<file path="src/rtl/ch2_down_div.sv">
// ch2_down_div: synchronous programmable down-counting divider.
// All flops share CLK. A START with a nonzero DIV loads the divisor and
// counts Q from DIV-1 down to 0. Each enabled cycle with Q at 0 reloads Q,
// pulses TC for one cycle and toggles DIV_OUT, so DIV_OUT has period 2N.
module ch2_down_div #(
  parameter int WIDTH = 4
) (
  input  logic             CLK,
  input  logic             RST_N,
  input  logic             START,
  input  logic             STOP,
  input  logic             EN,
  input  logic [WIDTH-1:0] DIV,
  output logic [WIDTH-1:0] Q,
  output logic             TC,
  output logic             DIV_OUT,
  output logic             BUSY
);

  typedef enum logic {IDLE = 1'b0, RUN = 1'b1} state_t;

  state_t           state, state_nxt;
  logic [WIDTH-1:0] divr, divr_nxt;
  logic [WIDTH-1:0] q_nxt;
  logic             tc_nxt, div_out_nxt, busy_nxt;
  logic             div_zero;

  // A zero divisor is never latched, so the DIV-1 and DIVR-1 terms below
  // cannot underflow.
  assign div_zero = (DIV == '0);

  // State and output registers; async reset clears everything immediately.
  always_ff @(posedge CLK or negedge RST_N) begin
    if (!RST_N) begin
      state   <= IDLE;
      divr    <= '0;
      Q       <= '0;
      TC      <= 1'b0;
      DIV_OUT <= 1'b0;
      BUSY    <= 1'b0;
    end else begin
      state   <= state_nxt;
      divr    <= divr_nxt;
      Q       <= q_nxt;
      TC      <= tc_nxt;
      DIV_OUT <= div_out_nxt;
      BUSY    <= busy_nxt;
    end
  end

  // Next-state and next-output logic: STOP beats START, START beats EN.
  always_comb begin
    state_nxt   = state;
    divr_nxt    = divr;
    q_nxt       = Q;
    tc_nxt      = 1'b0;
    div_out_nxt = DIV_OUT;
    busy_nxt    = BUSY;
    case (state)
      IDLE: begin
        if (START && !div_zero) begin
          state_nxt = RUN;
          divr_nxt  = DIV;
          q_nxt     = DIV - WIDTH'(1);
          busy_nxt  = 1'b1;
        end
      end
      RUN: begin
        if (STOP || (START && div_zero)) begin
          state_nxt = IDLE;
          q_nxt     = '0;
          busy_nxt  = 1'b0;
        end else if (START) begin
          divr_nxt = DIV;
          q_nxt    = DIV - WIDTH'(1);
        end else if (EN) begin
          if (Q == '0) begin
            q_nxt       = divr - WIDTH'(1);
            tc_nxt      = 1'b1;
            div_out_nxt = ~DIV_OUT;
          end else begin
            q_nxt = Q - WIDTH'(1);
          end
        end
      end
      default: begin
        state_nxt = IDLE;
      end
    endcase
  end

endmodule

</file>
<file path="config.mk">
export PLATFORM = ihp-sg13g2
export DESIGN_NAME = ch2_down_div
export DESIGN_NICKNAME = d
export VERILOG_FILES = /design/src/rtl/ch2_down_div.sv
export SDC_FILE = /design/constraint.sdc
export NUM_CORES = 1
export LEC_CHECK = 0
export BUFFER_PORTS_ARGS = -buffer_cell sg13g2_buf_2
export CORE_AREA = 20 20 83 86
export DETAILED_ROUTE_END_ITERATION = 8
export DIE_AREA = 0 0 103 106
export MAX_ROUTING_LAYER = Metal4
export SLEW_MARGIN = 30
export SYNTH_ARGS = -nofsm -noshare
export SYNTH_HDL_FRONTEND = slang
export SYNTH_SLANG_ARGS = --single-unit
</file>
<file path="constraint.sdc">
create_clock -name CLK -period 1.6 [get_ports CLK]
set_input_delay 0.08 -clock CLK [delete_from_list [all_inputs] [get_ports CLK]]
set_output_delay 0.08 -clock CLK [all_outputs]
set_load 0.005 [all_outputs]
</file>
==> out/results.ini, run 1 <==
[critical_path]
r2r_end=Q[1]
startpoint=state
cp.required_ps=1650
critPathTopFamily=flip-flops
path_buf_inv=1
cp_max_fo=5
r2r_cells=4
ff2ff_setup_slack_ps=620
crit_type=reg2reg
cpPeakStageDelay_ps=250
slowest_stage=dfrbpq_1
end_kind=register
r2r_start=state
crit_chain=inv_1, nor3_2, a21oi_2, mux2_1
start_kind=register
crit_arrival_ps=1030

[placement]
gp_congestion=0.607
portBuffers=15
dp_slack_ps=656
dpl.hpwl_um=1700

[timing]
timing.fmax_ghz=1.02
finalSetupTns_ps=0
drv_fanout=0
tightest_slew_ps=242
maxSlewViolCount=0
skew_ps=4.06
period_needed_ps=980
rsz0062_at_grt=no
hold_viol_final=0
relSlewSlack_pct=90.4
setup_violations=0
timing.final.crit_share_pct=61.3
layout_setup_ws_ps=620

[route]
via_per_inst=6.16
wl_metal4_um=33
totalWireLength_um=2180
metal3_length_um=1130
drt_iter0_drc=51
drc_errors=0
dr.max_layer_used=Metal4
drt-pass1-iter-count=4
vias=561
routedWlPerCell_um=24.0
metal2Wirelength_um=1020
ant_nets=0

[layout]
mostFrequentLayoutCell=buf_2
fin_nets=102
area.growth.synth_to_final_pct=14.1
layout_common_cells=buf_2 (18), dfrbpq_1 (12), o21ai_1 (10)
antennaDiodeCount=0
drive_gt1_share_pct=27.5
filler_cell_count=242

[logic_synthesis]
synth.net_count=80
synth.distinct_cells=24
postSynthAreaPerCell_um2=17.7
netlist_instances=71
syn_area_um2=1260
yosysWarnings=1
ys_seq_area_share_pct=46.8
ys_ff_latch=12

[clock_tree]
clock_latency_ps=170
tritoncts=done
postCtsSetupBuffers=0
htreeDepth=1
clkTransAtPathRegs_ps=70
cts_root_buffer=buf_2
cts_buffer_depth=2
cts_sinks=12
cts-buffers-inserted=3
ctsHoldBuffers=0
cts_resized=0

[floorplan]
dieWidth_um=103
coreArea_um2=3770
start_util_pct=33.3
die_area_um2=10900
nWellTaps=0
die_height_um=106
num_rows=16
ios=16

[global_route]
grt_max_degree=9
antenna_found_initial=0
grt_pass1_wl_um=3720
grt-ovfl-total=0
grt_usage_pct=4.44
grt_pass1_vias=637

[hold_path]
hold_path_startpoint=DIV[3]
hold_class=in2reg
min_to=divr[3]
whs_path_depth=2

[power_and_ir_drop]
powerDensity_nw_per_um2=563
ir_drop_v=0.00264
p_leak_nw=153

[job]
drv_cap=0

[status]
outcome=finished clean

## final cells by class
type | instances | area (um^2) | area share, %
flip-flops and latches | 12 | 588 | 41.0
multi-input cells | 57 | 659 | 45.9
clock buffers | 3 | 27.2 | 1.90
inverters | 2 | 10.9 | 0.759
repair buffers | 17 | 151 | 10.5
## cells by family after synthesis
group                  after synthesis  synth area share (%)
multiplexers                         7                  10.2
AO/OA/AOI/OAI                       21                  17.0
buffers and inverters                2                 0.866
AND/OR/NAND/NOR                     25                  20.5
flip-flops                          12                  46.8
XOR/XNOR                             4                  4.62
## worst reg2reg max path, stage delays in order, from the launching register on
cell	delay, ps
dfrbpq_1	250
inv_1	120
nor3_2	190
a21oi_2	150
mux2_1	150
## per-layer routing
metal   GRT usage [%]  vias to the layer above
Metal5              -                        -
Metal1              -                      304
Metal2           6.90                      249
Metal4              0                        0
Metal3           5.86                        8
## cell usage after synthesis
cell / instances / area (um^2)
xnor2_1: 1 / 14.5
nor2b_1: 7 / 63.5
nor2_1: 1 / 7.26
and2_1: 1 / 9.07
nor4_2: 1 / 21.8
or3_1: 1 / 12.7
inv_1: 2 / 10.9
nor3_1: 2 / 18.1
a21oi_1: 6 / 54.4
mux2_2: 1 / 20.0
a21o_1: 2 / 25.4
o21ai_1: 10 / 90.7
nor3_2: 1 / 16.3
or3_2: 1 / 14.5
nand3_1: 2 / 18.1
xor2_1: 3 / 43.5
or4_1: 1 / 14.5
nand2_1: 3 / 21.8
nand3b_1: 1 / 12.7
dfrbpq_1: 12 / 588
mux2_1: 6 / 109
or2_1: 2 / 18.1
a21oi_2: 3 / 43.5
nand2b_1: 1 / 9.07
## registers in the layout, summed over array words and instances (netlist names)
| name | flops |
|---|---|
| divr | 4 |
| Q | 4 |
| state | 1 |
| DIV_OUT | 1 |
| BUSY | 1 |
| TC | 1 |
## power breakdown
part | internal (mW) | switching, mW
clock | 0.0376 | 0.0586
sequential | 0.485 | 0.0440
combinational | 0.104 | 0.0791
total | 0.626 | 0.182
## worst max-delay path by stage
stage                      end  slack [ps]  depth (start not counted)
after floorplan           Q[3]         750                          5
after global placement    Q[2]         670                          5
after detailed placement  Q[3]         660                          6
after CTS                 Q[2]         620                          5
after global routing      Q[3]         530                          5
final                     Q[1]         620                          4
## per-stage QoR
step / instances / hold slack (ps) / instance area [um^2] / utilization (%) / power [mW]
after floorplan: 71 / 151 / 1260 / - / 0.646
after global placement: 88 / 265 / 1410 / 37.3 / 0.720
after detailed placement: 88 / 271 / 1410 / 37.3 / 0.721
after CTS: 91 / 118 / 1440 / 38.0 / 0.817
after global routing: 91 / 120 / 1440 / 38.0 / 0.860
final: 91 / 127 / 1440 / 38.0 / 0.808
No activity file was read; power rests on OpenSTA's default activity.
==> inputs of run 2 (changes only) <==
Clock period 1.6 ns to 0.9 ns, I/O delays scaled along.
==> out/results.ini, run 2 (synthesis results as in run 1) <==
[status]
outcome=finished clean  ; unchanged

[floorplan]
dieWidth_um=103  ; unchanged
nWellTaps=0  ; unchanged
ios=16  ; unchanged
coreArea_um2=3770  ; unchanged
die_height_um=106  ; unchanged
die_area_um2=10900  ; unchanged
num_rows=16  ; unchanged
start_util_pct=33.3  ; unchanged

[timing]
rsz0062_at_grt=yes  ; was no
hold_viol_final=0  ; unchanged
layout_setup_ws_ps=11.9  ; was 620 ps
drv_fanout=0  ; unchanged
skew_ps=2.00  ; was 4.06 ps
timing.fmax_ghz=1.13  ; was 1.02 GHz
maxSlewViolCount=0  ; unchanged
period_needed_ps=888  ; was 980 ps
timing.final.crit_share_pct=98.7  ; was 61.3%
hold_ws_ps=97.7  ; was 127 ps
finalSetupTns_ps=0  ; unchanged
tightest_slew_ps=224  ; was 242 ps
setup_violations=0  ; unchanged
relSlewSlack_pct=91.1  ; was 90.4%

[layout]
drive_gt1_share_pct=30.7  ; was 27.5%
layout_common_cells=buf_2 (18), buf_1 (12), o21ai_1 (10)  ; was buf_2 (18), dfrbpq_1 (12), o21ai_1 (10)
fin_util_pct=40.4  ; was 38.0%
mostFrequentLayoutCell=buf_2  ; unchanged
filler_cell_count=240  ; was 242
antennaDiodeCount=0  ; unchanged
reg_top3=Q: 4 flops, divr: 4 flops  ; unchanged
fin_nets=112  ; was 102
area.growth.synth_to_final_pct=21.2  ; was 14.1%

[route]
ant_nets=0  ; unchanged
drc_errors=0  ; unchanged
drt-pass1-iter-count=4  ; unchanged
via_per_inst=6.05  ; was 6.16
wl_metal4_um=47  ; was 33 um
drt_iter0_drc=64  ; was 51
routedWlPerCell_um=23.9  ; was 24.0 um
vias=611  ; was 561
metal2Wirelength_um=1180  ; was 1020 um
totalWireLength_um=2410  ; was 2180 um
metal3_length_um=1180  ; was 1130 um

[clock_tree]
cts_sinks=12  ; unchanged
cts_root_buffer=buf_2  ; unchanged
cts_buffer_depth=2  ; unchanged
tritoncts=done  ; unchanged
clock_latency_ps=170  ; about the same
clkTransAtPathRegs_ps=70  ; about the same
htreeDepth=1  ; unchanged
cts-buffers-inserted=3  ; unchanged

[power_and_ir_drop]
p_leak_nw=148  ; was 153 nW
power_mw=1.50  ; was 808 uW
powerDensity_nw_per_um2=983  ; was 563 nW/um^2
ir_drop_v=0.00427  ; was 0.00264 V

[critical_path]
cp.required_ps=960  ; was 1650 ps
end_kind=register  ; unchanged
crit_arrival_ps=940  ; was 1030 ps
path_buf_inv=1  ; unchanged
crit_type=reg2reg  ; unchanged
critPathTopFamily=flip-flops  ; unchanged
start_kind=register  ; unchanged
cpPeakStageDelay_ps=220  ; was 250 ps
cp_max_fo=5  ; unchanged
crit_chain=inv_2, nor3_2, a21oi_2, mux2_1  ; was inv_1, nor3_2, a21oi_2, mux2_1
slowest_stage=dfrbpq_1  ; unchanged

[global_route]
grt_usage_pct=4.68  ; was 4.44%
antenna_found_initial=0  ; unchanged
grt_pass1_wl_um=3920  ; was 3720 um
grt_pass1_vias=635  ; was 637
grt_max_degree=9  ; unchanged
grt-ovfl-total=0  ; unchanged

[placement]
portBuffers=15  ; unchanged
dpl.hpwl_um=1880  ; was 1700 um
dp_slack_ps=-6.21  ; was 656 ps
gp_congestion=0.610  ; was 0.607

[job]
drv_cap=0  ; unchanged

[hold_path]
hold_class=in2reg  ; unchanged

run 2: path summary, 6_finish.rpt:
kind | start | endpoint | slack [ps] | cells after the start
setup / recovery | state | Q[3] | 10 | 4
max in group asynchronous | RST_N | divr[0] | 570 | 2
hold reg to reg | DIV_OUT | DIV_OUT | 290 | 1
min in group asynchronous | RST_N | BUSY | 120 | 1
setup reg to reg | state | Q[3] | 10 | 4
hold / removal | START | BUSY | 100 | 3
run 2: metal layers:
layer   GRT usage (%)  share of wire (%)  vias up
Metal1              -                  -      324
Metal2           7.77                 49      276
Metal3           5.83                 49       11
Metal4              0                1.9        0
Metal5              -                  0        -
run 2: stage by stage:
stage / std cells / area (um^2)
final: 101 / 1520
after global routing: 101 / 1520
after CTS: 99 / 1490
after detailed placement: 96 / 1470
after global placement: 96 / 1470
after floorplan: 71 / 1260
run 2: worst min-delay path: stages:
cell and delay [ps]:
buf_2 100, nand2_1 50, o21ai_1 50
run 2: power breakdown:
| part | total, mW | internal, mW | switching [mW] |
|---|---|---|---|
| clock | 0.176 | 0.0669 | 0.109 |
| sequential | 0.932 | 0.870 | 0.0620 |
| combinational | 0.391 | 0.211 | 0.180 |
| total | 1.50 | 1.15 | 0.351 |
run 2: cell type report:
class,count,area [um^2],area share [%]
multi-input cells,57,666,43.7
repair buffers,27,223,14.6
flip-flops and latches,12,595,39.0
inverters,2,12.7,0.833
clock buffers,3,27.2,1.79
run 2: repair_timing:
action / 4_1_cts / 5_1_grt
hold buffers: 0 / 0
gates resized for setup: 0 / 6
setup endpoints to repair: 0 / 5
setup buffers: 0 / 2
==> inputs of run 3 (changes only) <==
Settings changed: MAX_ROUTING_LAYER Metal4 to default, REMOVE_ABC_BUFFERS from default to 1.
==> out/results.ini, run 3 (synthesis results as in run 1) <==
[status]
outcome=finished clean  ; unchanged

[floorplan]
die_height_um=106  ; unchanged
dieWidth_um=103  ; unchanged
num_rows=16  ; unchanged
die_area_um2=10900  ; unchanged
ios=16  ; unchanged
coreArea_um2=3770  ; unchanged
start_util_pct=33.3  ; unchanged
nWellTaps=0  ; unchanged

[route]
ant_nets=0  ; unchanged
drt-pass1-iter-count=4  ; unchanged
totalWireLength_um=2420  ; was 2410 um
drc_errors=0  ; unchanged
routedWlPerCell_um=23.9  ; about the same
drt_iter0_drc=49  ; was 64
via_per_inst=6.05  ; unchanged
vias=611  ; unchanged

[timing]
timing.fmax_ghz=1.15  ; was 1.13 GHz
setup_violations=0  ; unchanged
drv_fanout=0  ; unchanged
relSlewSlack_pct=91.1  ; about the same
hold_viol_final=0  ; unchanged
tightest_slew_ps=223  ; was 224 ps
maxSlewViolCount=0  ; unchanged
skew_ps=1.04  ; was 2.00 ps
period_needed_ps=872  ; was 888 ps
timing.final.crit_share_pct=96.9  ; was 98.7%
rsz0062_at_grt=yes  ; unchanged
finalSetupTns_ps=0  ; unchanged

[global_route]
antenna_found_initial=0  ; unchanged
busiest_layer=Metal2  ; unchanged
grt_usage_pct=3.31  ; was 4.68%
grt_pass1_wl_um=3880  ; was 3920 um
global_route.usage.metal3_pct=5.83  ; unchanged
grt_max_degree=9  ; unchanged
grt_pass1_vias=635  ; unchanged
grt-ovfl-total=0  ; unchanged
grtUsagemetal4_pct=0  ; unchanged
metal2_usage_pct=7.68  ; was 7.77%

[critical_path]
start_kind=register  ; unchanged
cp.required_ps=960  ; about the same
end_kind=register  ; unchanged
crit_arrival_ps=930  ; was 940 ps
crit_type=reg2reg  ; unchanged
cp_max_fo=5  ; unchanged

[layout]
layout_common_cells=buf_2 (18), buf_1 (12), o21ai_1 (10)  ; unchanged
reg_top3=Q: 4 flops, divr: 4 flops  ; unchanged
fin_nets=112  ; unchanged
fin_util_pct=40.4  ; unchanged
mostFrequentLayoutCell=buf_2  ; unchanged
area.growth.synth_to_final_pct=21.2  ; unchanged
drive_gt1_share_pct=30.7  ; unchanged
antennaDiodeCount=0  ; unchanged

[clock_tree]
ctsHoldBuffers=0  ; unchanged
cts_buffer_depth=2  ; unchanged
clkTransAtPathRegs_ps=70  ; about the same
cts_root_buffer=buf_2  ; unchanged
htreeDepth=1  ; unchanged
cts_sinks=12  ; unchanged
clock_latency_ps=170  ; about the same
tritoncts=done  ; unchanged
cts-buffers-inserted=3  ; unchanged

[placement]
portBuffers=15  ; unchanged
gp_congestion=0.495  ; was 0.610
dpl.hpwl_um=1880  ; unchanged

[job]
drv_cap=0  ; unchanged

[power_and_ir_drop]
powerDensity_nw_per_um2=983  ; about the same
power_mw=1.50  ; about the same
ir_drop_v=0.00428  ; was 0.00427 V
p_leak_nw=148  ; unchanged

[hold_path]
hold_class=in2reg  ; unchanged

run 3: cell counts in the layout (fill, tap and decap cells not counted):
No cell type changed its count.
run 3: timing repair:
action                                  CTS  global route
setup buffers                             0             2
gates resized for setup                   0             6
endpoints found under the setup margin    0             5
run 3: final timing paths:
kind                          from      end  slack [ps]  cells past startpoint
max                          state     Q[3]          30                      4
min                          START     BUSY         100                      3
max reg2reg                  state     Q[3]          30                      4
min reg2reg                DIV_OUT  DIV_OUT         290                      1
max in group asynchronous    RST_N  divr[0]         570                      2
min in group asynchronous    RST_N     BUSY         130                      1
run 3: power breakdown:
group,internal (mW),switching [mW]
registers,0.870,0.0628
logic,0.211,0.180
clock network,0.0668,0.106
total,1.15,0.349
run 3: critical path, cell delays in order, from the launching register on:
cell      delay (ps)
dfrbpq_1         220
inv_2             60
nor3_2           180
a21oi_2          150
mux2_1           160
run 3: metrics by stage:
step                      hold slack, ps  std cells  area [um^2]  setup WS [ps]
after global placement               265         96         1470           24.2
after global routing                92.3        101         1520          -32.7
after detailed placement             270         96         1470          -6.21
final                               98.6        101         1520           27.8
after floorplan                      116         71         1260           54.6
after CTS                           88.4         99         1490           14.4
run 3: final cells by class:
type                    count  area (um^2)
repair buffers             27          223
inverters                   2         12.7
fillers                   240         2250
multi-input cells          57          666
flip-flops and latches     12          595
clock buffers               3         27.2
run 3: layer usage:
metal	wire length, um	up-vias
Metal5	0	-
Metal4	13	0
Metal3	1190	6
Metal2	1210	281
Metal1	-	324
